This design was run with a modified .lib file in place of the original IHP SG13G2 PDK's. Gate delays, capacitances and power were changed (see the excerpt below), so these are not the results of the original IHP SG13G2. The PDK's .lef, .gds and wire RC files are unchanged.

## src/rtl/fe_redirect_ctrl_pkg.sv

```systemverilog
// Shared types and defaults for the front-end redirect controller.
// Redirect source encoding doubles as the priority class (higher value wins).
package fe_redirect_ctrl_pkg;

  localparam int DEFAULT_WORD_SIZE = 16;

  typedef enum logic [1:0] {
    SRC_NONE       = 2'd0,
    SRC_BRANCH     = 2'd1,
    SRC_MISPREDICT = 2'd2,
    SRC_EXCEPTION  = 2'd3
  } redirect_src_e;

  typedef enum logic [1:0] {
    ST_IDLE    = 2'd0,
    ST_PEND    = 2'd1,
    ST_RECOVER = 2'd2
  } fe_state_e;

endpackage

```

## src/rtl/sat_counter.sv

```systemverilog
// Saturating up-counter: holds at all-ones instead of wrapping.
module sat_counter #(
  parameter int WIDTH = 16
) (
  input  logic             clk,
  input  logic             rst_n,
  input  logic             inc,
  output logic [WIDTH-1:0] count
);

  always_ff @(posedge clk or negedge rst_n) begin
    if (!rst_n) begin
      count <= '0;
    end else if (inc && (count != '1)) begin
      count <= count + WIDTH'(1);
    end
  end

endmodule

```

## src/rtl/fe_redirect_ctrl.sv

```systemverilog
// Front-end redirect controller: prioritises exception / mispredict / branch
// redirects, holds backend redirects across stalls and masks stale branches.
module fe_redirect_ctrl
  import fe_redirect_ctrl_pkg::*;
#(
  parameter int WORD_SIZE_P      = DEFAULT_WORD_SIZE,
  parameter int EPOCH_WIDTH_P    = 2,
  parameter int RECOVER_CYCLES_P = 2,
  parameter int CNT_WIDTH_P      = 16
) (
  input  logic                     clk_i,
  input  logic                     reset_n_i,
  input  logic                     ready_i,
  input  logic                     exc_v_i,
  input  logic [WORD_SIZE_P-1:0]   exc_vector_i,
  input  logic                     mis_predict_i,
  input  logic [WORD_SIZE_P-1:0]   mis_target_i,
  input  logic                     br_take_i,
  input  logic [WORD_SIZE_P-1:0]   br_target_i,
  output logic                     redirect_v_o,
  output logic [WORD_SIZE_P-1:0]   redirect_pc_o,
  output logic [1:0]               redirect_src_o,
  output logic                     flush_f_d_o,
  output logic                     flush_d_b_o,
  output logic [EPOCH_WIDTH_P-1:0] epoch_o,
  output logic                     busy_o,
  output logic [CNT_WIDTH_P-1:0]   exc_cnt_o,
  output logic [CNT_WIDTH_P-1:0]   mis_cnt_o,
  output logic [CNT_WIDTH_P-1:0]   br_cnt_o,
  output logic [1:0]               state_o
);

  localparam int RC_W = (RECOVER_CYCLES_P > 1) ? $clog2(RECOVER_CYCLES_P) : 1;
  localparam logic [RC_W-1:0] RC_LOAD = RC_W'(RECOVER_CYCLES_P - 1);

  // Handshake: redirect_v_o is a one-cycle command with no back-pressure; the
  // front end must take redirect_pc_o in any cycle where redirect_v_o=1, and
  // issue only happens when ready_i=1.

  // Reset asserts asynchronously but releases on a clock edge.
  logic [1:0] rst_sync_q;
  logic       rst_n;

  always_ff @(posedge clk_i or negedge reset_n_i) begin
    if (!reset_n_i) begin
      rst_sync_q <= '0;
    end else begin
      rst_sync_q <= {rst_sync_q[0], 1'b1};
    end
  end

  assign rst_n = rst_sync_q[1];

  fe_state_e             state_q, state_d;
  logic [RC_W-1:0]       rc_q, rc_d;
  logic [WORD_SIZE_P-1:0] pend_pc_q, pend_pc_d;
  redirect_src_e         pend_src_q, pend_src_d;
  logic [EPOCH_WIDTH_P-1:0] epoch_q;

  logic                   be_v;
  logic [WORD_SIZE_P-1:0] be_pc;
  redirect_src_e          be_src;
  logic                   br_ok;
  logic                   issue_v;
  logic [WORD_SIZE_P-1:0] sel_pc;
  redirect_src_e          sel_src;

  // Backend candidate; a held exception is never displaced by a mispredict.
  always_comb begin
    be_v   = 1'b0;
    be_pc  = '0;
    be_src = SRC_NONE;
    if (exc_v_i) begin
      be_v   = 1'b1;
      be_pc  = exc_vector_i;
      be_src = SRC_EXCEPTION;
    end else if (mis_predict_i &&
                 !((state_q == ST_PEND) && (pend_src_q == SRC_EXCEPTION))) begin
      be_v   = 1'b1;
      be_pc  = mis_target_i;
      be_src = SRC_MISPREDICT;
    end else if (state_q == ST_PEND) begin
      be_v   = 1'b1;
      be_pc  = pend_pc_q;
      be_src = pend_src_q;
    end
  end

  always_comb begin
    br_ok   = br_take_i && (state_q == ST_IDLE);
    sel_pc  = '0;
    sel_src = SRC_NONE;
    if (be_v) begin
      sel_pc  = be_pc;
      sel_src = be_src;
    end else if (br_ok) begin
      sel_pc  = br_target_i;
      sel_src = SRC_BRANCH;
    end
    issue_v = rst_n && ready_i && (be_v || br_ok);
  end

  always_comb begin
    state_d    = state_q;
    rc_d       = rc_q;
    pend_pc_d  = pend_pc_q;
    pend_src_d = pend_src_q;
    case (state_q)
      ST_IDLE, ST_RECOVER: begin
        if (be_v && ready_i) begin
          state_d = ST_RECOVER;
          rc_d    = RC_LOAD;
        end else if (be_v) begin
          state_d    = ST_PEND;
          pend_pc_d  = be_pc;
          pend_src_d = be_src;
        end else if (state_q == ST_RECOVER) begin
          if (rc_q == '0) begin
            state_d = ST_IDLE;
          end else begin
            rc_d = rc_q - RC_W'(1);
          end
        end
      end
      ST_PEND: begin
        if (ready_i) begin
          state_d    = ST_RECOVER;
          rc_d       = RC_LOAD;
          pend_pc_d  = '0;
          pend_src_d = SRC_NONE;
        end else begin
          pend_pc_d  = be_pc;
          pend_src_d = be_src;
        end
      end
      default: state_d = ST_IDLE;
    endcase
  end

  always_ff @(posedge clk_i or negedge rst_n) begin
    if (!rst_n) begin
      state_q    <= ST_IDLE;
      rc_q       <= '0;
      pend_pc_q  <= '0;
      pend_src_q <= SRC_NONE;
      epoch_q    <= '0;
    end else begin
      state_q    <= state_d;
      rc_q       <= rc_d;
      pend_pc_q  <= pend_pc_d;
      pend_src_q <= pend_src_d;
      if (issue_v) begin
        epoch_q <= epoch_q + EPOCH_WIDTH_P'(1);
      end
    end
  end

  sat_counter #(.WIDTH(CNT_WIDTH_P)) u_exc_cnt (
    .clk   (clk_i),
    .rst_n (rst_n),
    .inc   (issue_v && (sel_src == SRC_EXCEPTION)),
    .count (exc_cnt_o)
  );

  sat_counter #(.WIDTH(CNT_WIDTH_P)) u_mis_cnt (
    .clk   (clk_i),
    .rst_n (rst_n),
    .inc   (issue_v && (sel_src == SRC_MISPREDICT)),
    .count (mis_cnt_o)
  );

  sat_counter #(.WIDTH(CNT_WIDTH_P)) u_br_cnt (
    .clk   (clk_i),
    .rst_n (rst_n),
    .inc   (issue_v && (sel_src == SRC_BRANCH)),
    .count (br_cnt_o)
  );

  assign redirect_v_o   = issue_v;
  assign redirect_pc_o  = issue_v ? sel_pc : '0;
  assign redirect_src_o = issue_v ? sel_src : SRC_NONE;
  assign flush_f_d_o    = issue_v;
  assign flush_d_b_o    = issue_v;
  assign epoch_o        = epoch_q;
  assign busy_o         = (state_q != ST_IDLE);
  assign state_o        = state_q;

endmodule

```

## config.mk

```make
export PLATFORM = ihp-sg13g2
export DESIGN_NAME = fe_redirect_ctrl
export DESIGN_NICKNAME = d
export VERILOG_FILES = /design/src/rtl/fe_redirect_ctrl_pkg.sv /design/src/rtl/sat_counter.sv /design/src/rtl/fe_redirect_ctrl.sv
export SDC_FILE = /design/constraint.sdc
export NUM_CORES = 1
export LEC_CHECK = 0
export BUFFER_PORTS_ARGS = -buffer_cell sg13g2_buf_2
export CORE_MARGIN = 20
export CORE_UTILIZATION = 54
export CTS_BUF_LIST = sg13g2_buf_4
export DETAILED_ROUTE_END_ITERATION = 6
export LIB_FILES = /design/modified/sg13g2_stdcell_typ_1p20V_25C.lib
export PLACE_DENSITY = 0.83
export SETUP_SLACK_MARGIN = 0.05
export SYNTH_ARGS = -nofsm -noshare
export SYNTH_HDL_FRONTEND = slang
export SYNTH_SLANG_ARGS = --single-unit
```

## constraint.sdc

```tcl
create_clock -name clk_i -period 6.8 [get_ports clk_i]
set_clock_uncertainty 0.05 [all_clocks]
set_input_delay 1.36 -clock clk_i [delete_from_list [all_inputs] [get_ports clk_i]]
set_output_delay 1.36 -clock clk_i [all_outputs]
set_load 0.02 [all_outputs]
```

## ihp-sg13g2_excerpts/config.mk

```make
# Some lines of ihp-sg13g2/config.mk
# The design's config.mk overrides what is set with ?=.
export DONT_USE_CELLS += \
sg13g2_lgcp_1 \
sg13g2_sighold \
sg13g2_slgcp_1 \
sg13g2_dfrbp_2
export IO_PLACER_V ?= Metal2
export IO_PLACER_H ?= Metal3
export MIN_ROUTING_LAYER    ?= Metal2
export MAX_ROUTING_LAYER    ?= Metal5
```

## ihp-sg13g2_excerpts/tech.lef

```lef
# Some lines of ihp-sg13g2/lef/sg13g2_tech.lef
LAYER Metal1
  TYPE ROUTING ;
  DIRECTION HORIZONTAL ;
  PITCH 0.42 ;
  WIDTH 0.16 ;
END Metal1
LAYER Metal2
  TYPE ROUTING ;
  DIRECTION VERTICAL ;
  PITCH 0.48 ;
  WIDTH 0.20 ;
END Metal2
LAYER Metal3
  TYPE ROUTING ;
  DIRECTION HORIZONTAL ;
  PITCH 0.42 ;
  WIDTH 0.20 ;
END Metal3
LAYER Metal4
  TYPE ROUTING ;
  DIRECTION VERTICAL ;
  PITCH 0.48 ;
  WIDTH 0.20 ;
END Metal4
LAYER Metal5
  TYPE ROUTING ;
  DIRECTION HORIZONTAL ;
  PITCH 0.42 ;
  WIDTH 0.20 ;
END Metal5
# Some lines of ihp-sg13g2/lef/sg13g2_stdcell.lef
SITE CoreSite
  CLASS CORE ;
  SIZE 0.48 BY 3.78 ;
END CoreSite
```

## ihp-sg13g2_excerpts/setRC.tcl

```tcl
# Some lines of ihp-sg13g2/setRC.tcl
# Resistance in kohm and capacitance in pF, per um of wire. Final timing uses extracted values instead.
set_layer_rc -layer Metal2 -resistance 2.53519E-03 -capacitance 1.69121E-04
set_layer_rc -layer Metal3 -resistance 1.54329E-03 -capacitance 1.82832E-04
set_layer_rc -layer Metal4 -resistance 6.31424E-04 -capacitance 1.66454E-04
set_layer_rc -layer Metal5 -resistance 6.84051E-04 -capacitance 8.57431E-05
set_wire_rc -signal -resistance 2.07259E-03 -capacitance 1.73072E-04
set_wire_rc -clock -resistance 2.48603E-03 -capacitance 1.44812E-04
```

## ihp-sg13g2_excerpts/modified/cells.lib

```liberty
/* modified .lib: these are not the original PDK's values */
/* An excerpt, not the whole library; the values are the modified ones that the flow read. Cells:
   for some kinds of gate, the type with the most total area after synthesis (run 1). Some cells of
   the worst setup path after synthesis (run 1) are included. Delay tables are given for some arcs
   of that path, cut to the rows and columns near its slews and loads. The other tables are samples,
   cut to their first index points. Everything else is left out. */
/* /design/modified/sg13g2_stdcell_typ_1p20V_25C.lib (modified) */
library (sg13g2_stdcell_typ_1p20V_25C) {
  delay_model : table_lookup;
  capacitive_load_unit (1,pf);
  leakage_power_unit : "1pW";
  time_unit : "1ns";
  voltage_unit : "1V";
  nom_voltage : 1.2;
  power_lut_template (POWER_7x7ds1) {
    variable_1 : input_transition_time;
    variable_2 : total_output_net_capacitance;
  }
  lu_table_template (TIMING_DELAY_7x7ds1) {
    variable_1 : input_net_transition;
    variable_2 : total_output_net_capacitance;
  }
  power_lut_template (passive_POWER_7x1ds1) {
    variable_1 : input_transition_time;
  }
  cell (sg13g2_a221oi_1) {
    area : 14.5152;
    cell_leakage_power : 64.721;
    pin (Y) {
      direction : "output";
      function : "!((A1*A2)+(B1*B2)+C1)";
      max_capacitance : 0.3;
      timing () {
        related_pin : "A1";
        timing_sense : negative_unate;
        timing_type : combinational;
        cell_rise (TIMING_DELAY_7x7ds1) {
          index_1 ("0.0186, 0.0966");
          index_2 ("0.001, 0.0234");
          values ( \
            "0.159117, 0.457952", \
            "0.201354, 0.503322" \
          );
        }
      }
    }
    pin (A1) {
      direction : "input";
      capacitance : 0.00240291;
      rise_capacitance : 0.00238241;
      fall_capacitance : 0.0024234;
    }
    pin (A2) {
      direction : "input";
      capacitance : 0.002432;
      rise_capacitance : 0.00247112;
      fall_capacitance : 0.00239289;
    }
    pin (B1) {
      direction : "input";
      capacitance : 0.00236887;
      rise_capacitance : 0.00236213;
      fall_capacitance : 0.00237561;
    }
    pin (B2) {
      direction : "input";
      capacitance : 0.00244668;
      rise_capacitance : 0.00249905;
      fall_capacitance : 0.00239431;
    }
    pin (C1) {
      direction : "input";
      capacitance : 0.00231328;
      rise_capacitance : 0.00237603;
      fall_capacitance : 0.00225053;
    }
  }
  cell (sg13g2_and2_1) {
    area : 9.072;
    cell_leakage_power : 52.2918;
    pin (X) {
      direction : "output";
      function : "(A*B)";
      max_capacitance : 0.3;
      timing () {
        related_pin : "B";
        timing_sense : positive_unate;
        timing_type : combinational;
        cell_rise (TIMING_DELAY_7x7ds1) {
          index_1 ("0.0966, 0.174");
          index_2 ("0.001, 0.0234");
          values ( \
            "0.138424, 0.233123", \
            "0.16709, 0.263418" \
          );
        }
      }
    }
    pin (A) {
      direction : "input";
      capacitance : 0.0022883;
      rise_capacitance : 0.00228993;
      fall_capacitance : 0.00228667;
    }
    pin (B) {
      direction : "input";
      capacitance : 0.00228251;
      rise_capacitance : 0.00233055;
      fall_capacitance : 0.00223447;
    }
  }
  cell (sg13g2_buf_1) {
    area : 7.2576;
    cell_leakage_power : 52.9522;
    pin (X) {
      direction : "output";
      function : "A";
      max_capacitance : 0.3;
      timing () {
        related_pin : "A";
        timing_sense : positive_unate;
        timing_type : combinational;
        cell_rise (TIMING_DELAY_7x7ds1) {
          index_1 ("0.0186, 0.0966, 0.174, 0.3294");
          index_2 ("0.0234, 0.039");
          values ( \
            "0.19027, 0.26217", \
            "0.246226, 0.318244", \
            "0.281785, 0.353666", \
            "0.334462, 0.406207" \
          );
        }
      }
    }
    pin (A) {
      direction : "input";
      capacitance : 0.00210495;
      rise_capacitance : 0.00213224;
      fall_capacitance : 0.00207767;
    }
  }
  cell (sg13g2_buf_2) {
    area : 9.072;
    pin (X) {
      direction : "output";
      function : "A";
      max_capacitance : 0.6;
      timing () {
        related_pin : "A";
        timing_sense : positive_unate;
        timing_type : combinational;
        cell_fall (TIMING_DELAY_7x7ds1) {
          index_1 ("0.0186, 0.0966");
          index_2 ("0.001, 0.0468");
          values ( \
            "0.100729, 0.202237", \
            "0.160592, 0.264246" \
          );
        }
      }
    }
    pin (A) {
      direction : "input";
      capacitance : 0.00243591;
      rise_capacitance : 0.00247659;
      fall_capacitance : 0.00239523;
    }
  }
  cell (sg13g2_dfrbpq_1) {
    area : 48.9888;
    cell_leakage_power : 342.046;
    pin (Q) {
      direction : "output";
      function : "IQ";
      max_capacitance : 0.3;
      timing () {
        related_pin : "CLK";
        timing_sense : non_unate;
        timing_type : rising_edge;
        cell_rise (TIMING_DELAY_7x7ds1) {
          index_1 ("0.0186, 0.0966");
          index_2 ("0.001, 0.0234");
          values ( \
            "0.167254, 0.237065", \
            "0.207455, 0.277881" \
          );
        }
      }
    }
    pin (CLK) {
      direction : "input";
      capacitance : 0.0025758;
      rise_capacitance : 0.0027615;
      fall_capacitance : 0.00235916;
      internal_power () {
        rise_power (passive_POWER_7x1ds1) {
          index_1 ("0.0186, 0.0966");
          values ( \
            "0.017233, 0.0166304" \
          );
        }
      }
    }
    pin (D) {
      direction : "input";
      capacitance : 0.00132025;
      rise_capacitance : 0.00131086;
      fall_capacitance : 0.00132964;
    }
    pin (RESET_B) {
      direction : "input";
      capacitance : 0.00473059;
      rise_capacitance : 0.00473983;
      fall_capacitance : 0.00472289;
    }
    ff (IQ,IQN) {
      clear : "RESET_B'";
      clocked_on : "CLK";
      next_state : "D";
    }
  }
  cell (sg13g2_inv_1) {
    area : 5.4432;
    cell_leakage_power : 32.7617;
    pin (Y) {
      direction : "output";
      function : "!(A)";
      max_capacitance : 0.3;
      timing () {
        related_pin : "A";
        timing_sense : negative_unate;
        timing_type : combinational;
        cell_rise (TIMING_DELAY_7x7ds1) {
          index_1 ("0.0186, 0.0966, 0.174");
          index_2 ("0.001, 0.0234");
          values ( \
            "0.0289962, 0.119705", \
            "0.0561651, 0.179604", \
            "0.0697376, 0.227052" \
          );
        }
      }
    }
    pin (A) {
      direction : "input";
      capacitance : 0.0025807;
      rise_capacitance : 0.00262728;
      fall_capacitance : 0.00253414;
    }
  }
  cell (sg13g2_mux2_1) {
    area : 18.144;
    cell_leakage_power : 162.584;
    pin (X) {
      direction : "output";
      function : "(!S*A0)+(S*A1)";
      max_capacitance : 0.3;
      timing () {
        related_pin : "A0";
        timing_sense : positive_unate;
        timing_type : combinational;
        cell_rise (TIMING_DELAY_7x7ds1) {
          index_1 ("0.0186, 0.0966, 0.174");
          index_2 ("0.001, 0.0234");
          values ( \
            "0.093315, 0.176728", \
            "0.135262, 0.219067", \
            "0.163806, 0.248666" \
          );
        }
      }
    }
    pin (A0) {
      direction : "input";
      capacitance : 0.00258591;
      rise_capacitance : 0.0026254;
      fall_capacitance : 0.00254641;
    }
    pin (A1) {
      direction : "input";
      capacitance : 0.00268269;
      rise_capacitance : 0.00272202;
      fall_capacitance : 0.00264336;
    }
    pin (S) {
      direction : "input";
      capacitance : 0.00469679;
      rise_capacitance : 0.00473983;
      fall_capacitance : 0.00465375;
    }
  }
  cell (sg13g2_nand4_1) {
    area : 10.8864;
    cell_leakage_power : 45.7859;
    pin (Y) {
      direction : "output";
      function : "!(A*B*C*D)";
      max_capacitance : 0.3;
      timing () {
        related_pin : "A";
        timing_sense : negative_unate;
        timing_type : combinational;
        cell_rise (TIMING_DELAY_7x7ds1) {
          index_1 ("0.0186, 0.0966");
          index_2 ("0.001, 0.0234, 0.039");
          values ( \
            "0.0269819, 0.0898449, 0.132649", \
            "0.052, 0.132658, 0.176755" \
          );
        }
      }
    }
    pin (A) {
      direction : "input";
      capacitance : 0.00275619;
      rise_capacitance : 0.00278637;
      fall_capacitance : 0.002726;
    }
    pin (B) {
      direction : "input";
      capacitance : 0.00288993;
      rise_capacitance : 0.0029827;
      fall_capacitance : 0.00279714;
    }
    pin (C) {
      direction : "input";
      capacitance : 0.00290791;
      rise_capacitance : 0.00301288;
      fall_capacitance : 0.00280293;
    }
    pin (D) {
      direction : "input";
      capacitance : 0.00287937;
      rise_capacitance : 0.00299642;
      fall_capacitance : 0.00276232;
    }
  }
  cell (sg13g2_nor2_1) {
    area : 7.2576;
    cell_leakage_power : 63.8511;
    pin (Y) {
      direction : "output";
      function : "!(A+B)";
      max_capacitance : 0.3;
      timing () {
        related_pin : "A";
        timing_sense : negative_unate;
        timing_type : combinational;
        cell_rise (TIMING_DELAY_7x7ds1) {
          index_1 ("0.0186, 0.0966");
          index_2 ("0.001, 0.0234, 0.039");
          values ( \
            "0.059566, 0.245542, 0.373028", \
            "0.0931671, 0.289737, 0.417652" \
          );
        }
      }
    }
    pin (A) {
      direction : "input";
      capacitance : 0.00361841;
      rise_capacitance : 0.00358449;
      fall_capacitance : 0.00365232;
    }
    pin (B) {
      direction : "input";
      capacitance : 0.00347368;
      rise_capacitance : 0.0035614;
      fall_capacitance : 0.00338595;
    }
  }
  cell (sg13g2_o21ai_1) {
    area : 9.072;
    cell_leakage_power : 53.1888;
    pin (Y) {
      direction : "output";
      function : "!((A1+A2)*B1)";
      max_capacitance : 0.3;
      timing () {
        related_pin : "A2";
        timing_sense : negative_unate;
        timing_type : combinational;
        cell_rise (TIMING_DELAY_7x7ds1) {
          index_1 ("0.0966, 0.174");
          index_2 ("0.001, 0.0234");
          values ( \
            "0.145031, 0.415787", \
            "0.179094, 0.473212" \
          );
        }
      }
      internal_power () {
        related_pin : "B1";
        rise_power (POWER_7x7ds1) {
          index_1 ("0.0186, 0.0966");
          index_2 ("0.001, 0.0234, 0.039");
          values ( \
            "0.00260647, 0.00339688, 0.00338515", \
            "0.00237043, 0.00303362, 0.0030936" \
          );
        }
      }
    }
    pin (A1) {
      direction : "input";
      capacitance : 0.00343898;
      rise_capacitance : 0.00353346;
      fall_capacitance : 0.0033445;
    }
    pin (A2) {
      direction : "input";
      capacitance : 0.00340741;
      rise_capacitance : 0.00359809;
      fall_capacitance : 0.00321673;
    }
    pin (B1) {
      direction : "input";
      capacitance : 0.00327382;
      rise_capacitance : 0.00336561;
      fall_capacitance : 0.00318203;
    }
  }
  cell (sg13g2_or2_1) {
    area : 9.072;
    cell_leakage_power : 75.8307;
    pin (X) {
      direction : "output";
      function : "(A+B)";
      max_capacitance : 0.3;
      timing () {
        related_pin : "A";
        timing_sense : positive_unate;
        timing_type : combinational;
        cell_rise (TIMING_DELAY_7x7ds1) {
          index_1 ("0.0186, 0.0966");
          index_2 ("0.001, 0.0234");
          values ( \
            "0.0704584, 0.152926", \
            "0.116913, 0.200035" \
          );
        }
      }
    }
    pin (A) {
      direction : "input";
      capacitance : 0.00219719;
      rise_capacitance : 0.00218878;
      fall_capacitance : 0.00220559;
    }
    pin (B) {
      direction : "input";
      capacitance : 0.00204444;
      rise_capacitance : 0.00209057;
      fall_capacitance : 0.00199829;
    }
  }
  cell (sg13g2_tiehi) {
    area : 7.2576;
    cell_leakage_power : 22.6458;
    pin (L_HI) {
      direction : "output";
      function : "1";
    }
  }
  cell (sg13g2_xnor2_1) {
    area : 14.5152;
    cell_leakage_power : 72.0638;
    pin (Y) {
      direction : "output";
      function : "!(A^B)";
      max_capacitance : 0.3;
      timing () {
        related_pin : "A";
        timing_sense : non_unate;
        timing_type : combinational;
        cell_rise (TIMING_DELAY_7x7ds1) {
          index_1 ("0.0186, 0.0966, 0.174");
          index_2 ("0.001, 0.0234");
          values ( \
            "0.0794183, 0.272166", \
            "0.119629, 0.319131", \
            "0.144609, 0.359696" \
          );
        }
      }
      internal_power () {
        related_pin : "B";
        rise_power (POWER_7x7ds1) {
          index_1 ("0.0186, 0.0966, 0.174");
          index_2 ("0.001, 0.0234");
          values ( \
            "0.0129661, 0.0129122", \
            "0.0124165, 0.0126734", \
            "0.0124256, 0.0126962" \
          );
        }
      }
    }
    pin (A) {
      direction : "input";
      capacitance : 0.00505961;
      rise_capacitance : 0.00508948;
      fall_capacitance : 0.00502974;
    }
    pin (B) {
      direction : "input";
      capacitance : 0.00457948;
      rise_capacitance : 0.00459865;
      fall_capacitance : 0.00456031;
    }
  }
}
```

# results with the modified .lib
Cells and area after synthesis (run 1), for the excerpt's cell types
Instances and area: dfrbpq_1 (number 73, total area 3576.2 um2); xnor2_1 (number 33, total area 479.0 um2); o21ai_1 (number 51, total area 462.7 um2); and2_1 (number 39, total area 353.8 um2); a221oi_1 (number 19, total area 275.8 um2); nand4_1 (number 23, total area 250.4 um2); buf_1 (number 27, total area 196.0 um2); inv_1 (number 26, total area 141.5 um2); buf_2 (number 10, total area 90.7 um2); mux2_1 (number 5, total area 90.7 um2); nor2_1 (number 11, total area 79.8 um2); or2_1 (number 2, total area 18.1 um2); tiehi (number 1, total area 7.3 um2); types not in the excerpt (20) (number 144, total area 1527.6 um2); total (number 464, total area 7549.6 um2).

Worst setup path after synthesis (run 1), arc by arc
Ideal clock, no wire load.

Path type: in2out. Arrival at the input port: 1.3600 ns.

Arcs: buf_2 (arc A to X, edge in and out fall to fall, input transition 0.0000 ns, fanout 7, load 0.0164 pF, cell delay 0.1205 ns, output arrival 1.4805 ns); inv_1 (arc A to Y, edge in and out fall to rise, input transition 0.0620 ns, fanout 4, load 0.0108 pF, cell delay 0.0917 ns, output arrival 1.5722 ns); buf_1 (arc A to X, edge in and out rise to rise, input transition 0.0828 ns, fanout 10, load 0.0329 pF, cell delay 0.2800 ns, output arrival 1.8522 ns); buf_1 (arc A to X, edge in and out rise to rise, input transition 0.2344 ns, fanout 10, load 0.0310 pF, cell delay 0.3371 ns, output arrival 2.1893 ns); o21ai_1 (arc B1 to Y, edge in and out rise to fall, input transition 0.2235 ns, fanout 1, load 0.0032 pF, cell delay 0.1345 ns, output arrival 2.3238 ns); o21ai_1 (arc A2 to Y, edge in and out fall to rise, input transition 0.1067 ns, fanout 1, load 0.0023 pF, cell delay 0.1658 ns, output arrival 2.4895 ns); and2_1 (arc B to X, edge in and out rise to rise, input transition 0.1206 ns, fanout 1, load 0.0200 pF, cell delay 0.2281 ns, output arrival 2.7176 ns).

Arrival: 2.7176 ns. Data required time: 5.3900 ns. Path slack: 2.6724 ns.

# results with the modified .lib
==> results of run 1 <==
routing by layer:
| metal | vias up | routed length, um | GRT usage (%) |
|---|---|---|---|
| Metal5 | - | 0 | 0 |
| Metal3 | 125 | 6210 | 12.4 |
| Metal1 | 1939 | - | - |
| Metal4 | 0 | 780 | 0.777 |
| Metal2 | 1725 | 9330 | 24.1 |
worst max-delay path by stage:
stage | to | cells past startpoint
floorplan | redirect_pc_o[10] | 7
global placement | redirect_pc_o[15] | 9
detailed placement | redirect_pc_o[0] | 9
CTS | redirect_pc_o[0] | 9
global route | redirect_pc_o[0] | 9
finish | redirect_pc_o[0] | 9
state kept, by name (all words and copies together), names as in the netlist:
register         flops
state_o              2
rst_sync_q           2
u_br_cnt.count      16
u_exc_cnt.count     16
rc_q                 1
epoch_o              2
u_mis_cnt.count     16
pend_src_q           2
pend_pc_q           16
critical path, cell delays in order:
cell,delay (ns)
buf_2,0.14
buf_1,0.20
inv_1,0.26
buf_1,0.38
buf_1,0.37
nor2_1,0.13
a21o_1,0.21
a21oi_1,0.16
buf_2,0.24
cell type report:
type                       instances  area share, %
clock buffer                      17           2.80
clock inverter                     7          0.432
inverter                          26           1.60
multi-input combinational        322           38.7
sequential                        73           40.5
tie                                1         0.0822
timing repair buffer             161           15.9
placed cells by master (no fill, tap or decap):
| cell | netlist | layout |
|---|---|---|
| dfrbpq_1 | 73 | 73 |
| nand4_1 | 23 | 23 |
| xnor2_1 | 33 | 33 |
| and2_1 | 39 | 39 |
| buf_4 | 2 | 17 |
| buf_2 | 10 | 127 |
| nor2b_1 | 5 | 5 |
| a22oi_1 | 3 | 3 |
| nand2b_1 | 10 | 10 |
| inv_1 | 26 | 33 |
| and3_1 | 4 | 4 |
| nor3_1 | 3 | 3 |
| nand3_1 | 22 | 22 |
| nor4_2 | 1 | 1 |
| a21o_1 | 20 | 20 |
| and4_1 | 9 | 9 |
| nor3_2 | 1 | 1 |
| nor2_2 | 1 | 1 |
| a21oi_1 | 16 | 16 |
| buf_1 | 27 | 34 |
| nor2b_2 | 1 | 1 |
| o21ai_1 | 51 | 51 |
| tiehi | 1 | 1 |
| mux2_1 | 5 | 5 |
| xor2_1 | 5 | 5 |
| nor2_1 | 11 | 11 |
| nand2_1 | 34 | 34 |
| or2_1 | 2 | 2 |
| nand3b_1 | 3 | 3 |
| a221oi_1 | 19 | 19 |
| nor4_1 | 1 | 1 |
per-stage QoR:
step | hold slack (ns) | instance area [sq um] | instances | utilization (%)
2_1_floorplan | 0.146 | 7550 | 464 | -
3_3_place_gp | 0.150 | 8540 | 583 | 63.8
3_5_place_dp | 0.155 | 8540 | 583 | 63.8
4_1_cts | 0.176 | 8830 | 607 | 65.9
5_1_grt | 0.182 | 8830 | 607 | 65.9
6_report | 0.172 | 8830 | 607 | 65.9
cell families after synthesis:
kind of cell           count (synthesis)  share of synthesized area [%]
other                                  1                         0.0961
XOR/XNOR                              38                           7.31
flip-flops                            73                           47.4
AND/OR/NAND/NOR                      170                           21.2
buffers and inverters                 68                           7.28
multiplexers                           5                           1.20
AO/OA/AOI/OAI                        109                           15.5
synth_stat cells:
cell and count:
and3_1 4, nor2_2 1, a22oi_1 3, xor2_1 5
nor2b_1 5, buf_8 2, or2_1 2, nor4_1 1
inv_1 26, nand4_1 23, buf_2 10, nor2_1 11
nand3b_1 3, a21o_1 20, nor3_2 1, o21ai_1 51
buf_16 1, xnor2_1 33, and4_1 9, buf_1 27
a21oi_1 16, buf_4 2, a221oi_1 19, nor3_1 3
and2_1 39, nand3_1 22, nand2b_1 10, mux2_1 5
nor2b_2 1, nor4_2 1, dfrbpq_1 73, tiehi 1
nand2_1 34
power groups by stage:
stage	combinational (mW)	clock [mW]	sequential, mW
after global placement	0.317	0	1.14
after detailed placement	0.326	0	1.14
after global routing	0.353	0.261	1.13
after floorplan	0.219	0	1.16
after CTS	0.327	0.245	1.12
final	0.326	0.240	1.12
==> run_results.csv, run 1 <==
group,metric,value,unit
status,status,"complete, but fails checks",
status,failed_checks,"max-fanout violations",
critical_path,reg2reg_from,"state_o[1]",
critical_path,rr_endpoint,"pend_pc_q[14]",
sta,min_period,4.85,ns
clocking,postCtsHoldBufs,0,
placement,gp_congestion,0.516,
grt,grt_max_degree,17,
drt,via_count,3789,
clocking,cts_tree,"built",
floorplan,core_area,0.0134,sq mm
placement,numPortBuffers,127,
power,power,1.69,mW
grt,grtUsageTotal,8.94,%
clocking,postCtsSetupRepairBufs,0,
floorplan,die_h,158,um
power,power_frac_seq,66.5,%
layout,seq_area,0.00358,sq mm
clocking,insertion_delay,0.50,ns
synth,synth_top_area_cell,"dfrbpq_1",
critical_path,worst-path-max-fanout,8,
critical_path,crit_path_start_kind,"primary input",
power,powerDensity,191,mW/mm^2
synth,avgSynthCellArea,16.3,sq um
drt,drtIter0Drc,165,
placement,post-place-ws,2.01,ns
drt,wirelength,16300,um
layout,n_fill_cell,694,
sta,tightest_slew,0.693,ns
power,p_int,1.39,mW
synth,ys_seq_area_share,47.4,%
synth,yosysUniqueCellTypes,33,
grt,grt_pass1_wl,25200,um
synth,ys_warn_count,1,
worst_hold_path,min-delay-start,"rst_sync_q[0]",
worst_hold_path,hp-class,"register to register",
power,leakagePower,146,nW
layout,synthToLayoutAreaGrowth,16.9,%
critical_path,required,5.39,ns
layout,antennaDiodeCount,0,
synth,ys_ff_latch,73,
clocking,ctsRootBufferMaster,"buf_4",
critical_path,reg2reg_depth,9,
floorplan,die_w,158,um
power,swShare,17.8,%
floorplan,num_tap_cells,0,
sta,fmax,0.206,GHz
job,drv_cap,0,
sta,setup_tns,0,ns
power,p_sw,0.301,mW
layout,drive_above_1_share,24.4,%
sta,relSlewSlack,72.4,%
synth,synthTopCellsByArea,"dfrbpq_1 47%, xnor2_1 6.3%, o21ai_1 6.1%, and2_1 4.7%, a221oi_1 3.7%",
critical_path,worst-setup-path-type,"primary input to output port",
critical_path,startpoint,"exc_v_i",
grt,antenna_found_initial,0,
floorplan,io_pins,128,
sta,timing.final.hold_violations,0,
clocking,numCtsBuffers,17,
sta,fin_ws,1.95,ns
drt,wire_per_inst,26.9,um
clocking,clk_pin_slew_worst_paths,0.07,ns
synth,yosys.area.top_type_share,47.4,%
layout,multi_input_comb_area,0.00342,sq mm
grt,grt_pass1_vias,3836,
sta,post-route-period-util,71.4,%
floorplan,rows,30,
synth,synthesis.area,0.00755,sq mm
sta,drv_fanout,1,
clocking,cts_resized,0,
critical_path,arrival,3.44,ns
worst_hold_path,min_path_cells,0,
floorplan,die-area,0.0250,sq mm
synth,syn_inst,464,
sta,rsz0062_at_grt,"false",
sta,setup_violations,0,
power,p_comb_share,19.3,%
drt,viasPerCell,6.24,
critical_path,end_kind,"output port",
power,p_clk_share,14.2,%
critical_path,r2r_slack,3.82,ns
sta,report.final.slew_viol_count,0,
clocking,cts_max_path_buffers,2,
drt,drc,0,
clocking,clock-sinks,73,
grt,grt_overflow,0,
synth,syn-num-nets,518,
placement,dp_hpwl,13400,um
power,ir_drop,3.13,mV
floorplan,initial_utilization,56.4,%
drt,detail_route.first_pass.iterations,4,
worst_hold_path,worstHoldEndpoint,"rst_sync_q[1]",
clocking,cts-htree-levels,4,
drt,ant_nets,0,
layout,final_nets,656,
Note: power is estimated with default switching activity, not from simulation.
==> run 2: changes to the inputs <==
Clock period 6.8 ns to 4.8 ns, I/O delays scaled along.
# results with the modified .lib
==> run 2 against run 1 <==
The flow still finishes with violations (max-fanout violations). Critical path type is now register to output port. Combinational power grew 40%. Via count shrank 2.0%. Clock power grew 41%. Power grew 41%. Sequential cell count is the same. Critical endpoint is now redirect_pc_o[10]. Routed wire length shrank 3.2%. Setup slack lost 1.4 ns.
==> run_results.csv, run 2 (synthesized netlist as in run 1, its figures left out) <==
group,metric,value,unit
floorplan,die_w,158,um
sta,setup_violations,0,
grt,grt_pass1_wl,24100,um
floorplan,initial_utilization,56.4,%
critical_path,worst-setup-path-type,"register to output port",
power,powerDensity,270,mW/mm^2
clocking,clock-sinks,73,
floorplan,die-area,0.0250,sq mm
layout,most-common-layout-cells,"127 x buf_2, 73 x dfrbpq_1, 51 x o21ai_1, 39 x and2_1, 35 x buf_1",
layout,antennaDiodeCount,0,
status,status,"complete, but fails checks",
floorplan,die_h,158,um
grt,grtUsageTotal,8.59,%
drt,wirelength,15800,um
critical_path,startpoint,"state_o[0]",
clocking,postCtsHoldBufs,0,
floorplan,io_pins,128,
clocking,numCtsBuffers,17,
layout,layout_commonest_cell,"buf_2",
job,drv_cap,0,
critical_path,worst-path-max-fanout,8,
sta,fmax,0.237,GHz
grt,grt_overflow,0,
grt,grt_pass1_vias,3687,
clocking,postCtsSetupRepairBufs,0,
clocking,cts_resized,0,
placement,numPortBuffers,127,
sta,post-route-period-util,87.9,%
sta,rsz0062_at_grt,"false",
drt,wl_metal4,547,um
layout,fin_area,0.00883,sq mm
clocking,cts_max_path_buffers,2,
sta,min_period,4.22,ns
floorplan,rows,30,
sta,setup_tns,0,ns
drt,dr_wl_metal3,6290,um
drt,drc,0,
worst_hold_path,hp-class,"register to register",
floorplan,core_area,0.0134,sq mm
critical_path,required,3.79,ns
power,ir_drop,4.11,mV
grt,grt_max_degree,17,
clocking,ctsRootBufferMaster,"buf_4",
critical_path,crit_path_start_kind,"register",
layout,synthToLayoutAreaGrowth,17.0,%
layout,drive_above_1_share,24.3,%
drt,ant_nets,0,
sta,relSlewSlack,73.7,%
sta,tightest_slew,0.658,ns
drt,drt-metal2-wl,8960,um
clocking,cts_tree,"built",
grt,antenna_found_initial,0,
drt,viasPerCell,6.11,
placement,placed_area,0.00855,sq mm
critical_path,arrival,3.21,ns
clocking,cts-htree-levels,4,
sta,drv_fanout,1,
placement,dp_hpwl,12900,um
status,failed_checks,"max-fanout violations",
placement,gp_congestion,0.516,
drt,wire_per_inst,26.0,um
clocking,insertion_delay,0.51,ns
power,leakagePower,144,nW
sta,report.final.slew_viol_count,0,
critical_path,end_kind,"output port",
layout,final_nets,657,
clocking,clk_pin_slew_worst_paths,0.07,ns
drt,via_count,3712,
drt,drtIter0Drc,206,
worst_hold_path,min-delay-start,"rst_sync_q[0]",
critical_path,reg2reg_from,"state_o[0]",
layout,n_fill_cell,704,
sta,timing.final.hold_violations,0,
floorplan,num_tap_cells,0,
drt,detail_route.first_pass.iterations,4,
==> run 2: changes by cell type in the layout (fill, tap and decap cells not counted) <==
cell and delta:
buf_1 +1
==> run 2: worst max-delay path, cell delays in order (launching register included) <==
cell and delay [ns]:
dfrbpq_1 0.26, buf_1 0.30, nand2b_1 0.12, o21ai_1 0.57, buf_1 0.35, buf_1 0.34
o21ai_1 0.20, o21ai_1 0.21, and2_1 0.18, buf_2 0.18
==> run 2: power breakdown <==
part	total, mW	switching, mW	internal (mW)
sequential	1.59	0.0616	1.53
clock	0.339	0.129	0.209
combinational	0.455	0.227	0.228
==> run 2: worst paths after layout <==
check	end	slack, ns	cells after the start
min	rst_sync_q[1]	0.17	0
min in group asynchronous	u_br_cnt.count[11]	0.62	1
max reg2reg	pend_pc_q[13]	1.78	9
min reg2reg	rst_sync_q[1]	0.17	0
max	redirect_pc_o[10]	0.58	9
max in group asynchronous	u_exc_cnt.count[3]	2.90	4
==> run 2: routing by layer <==
metal   track usage [%]  part of all wire (%)
Metal5                0                 0.025
Metal4            0.333                   3.5
Metal3             12.2                    40
Metal2             23.2                    57
==> run 2: through the flow <==
stage	total power [mW]	hold WS [ns]	setup slack (ns)	util [%]	cells
2_1_floorplan	1.95	0.146	1.41	-	464
3_3_place_gp	2.06	0.148	1.09	63.8	584
3_5_place_dp	2.07	0.152	0.993	63.8	584
4_1_cts	2.39	0.169	0.663	66.0	608
5_1_grt	2.46	0.170	0.267	66.0	608
6_report	2.38	0.171	0.582	66.0	608
==> run 2: layout make-up <==
cell class | count | area [sq um] | share of cell area (%)
inverter | 26 | 142 | 1.60
sequential | 73 | 3580 | 40.5
tie | 1 | 7.26 | 0.0822
clock buffer | 17 | 247 | 2.79
multi-input combinational | 322 | 3420 | 38.7
timing repair buffer | 162 | 1410 | 15.9
clock inverter | 7 | 38.1 | 0.431
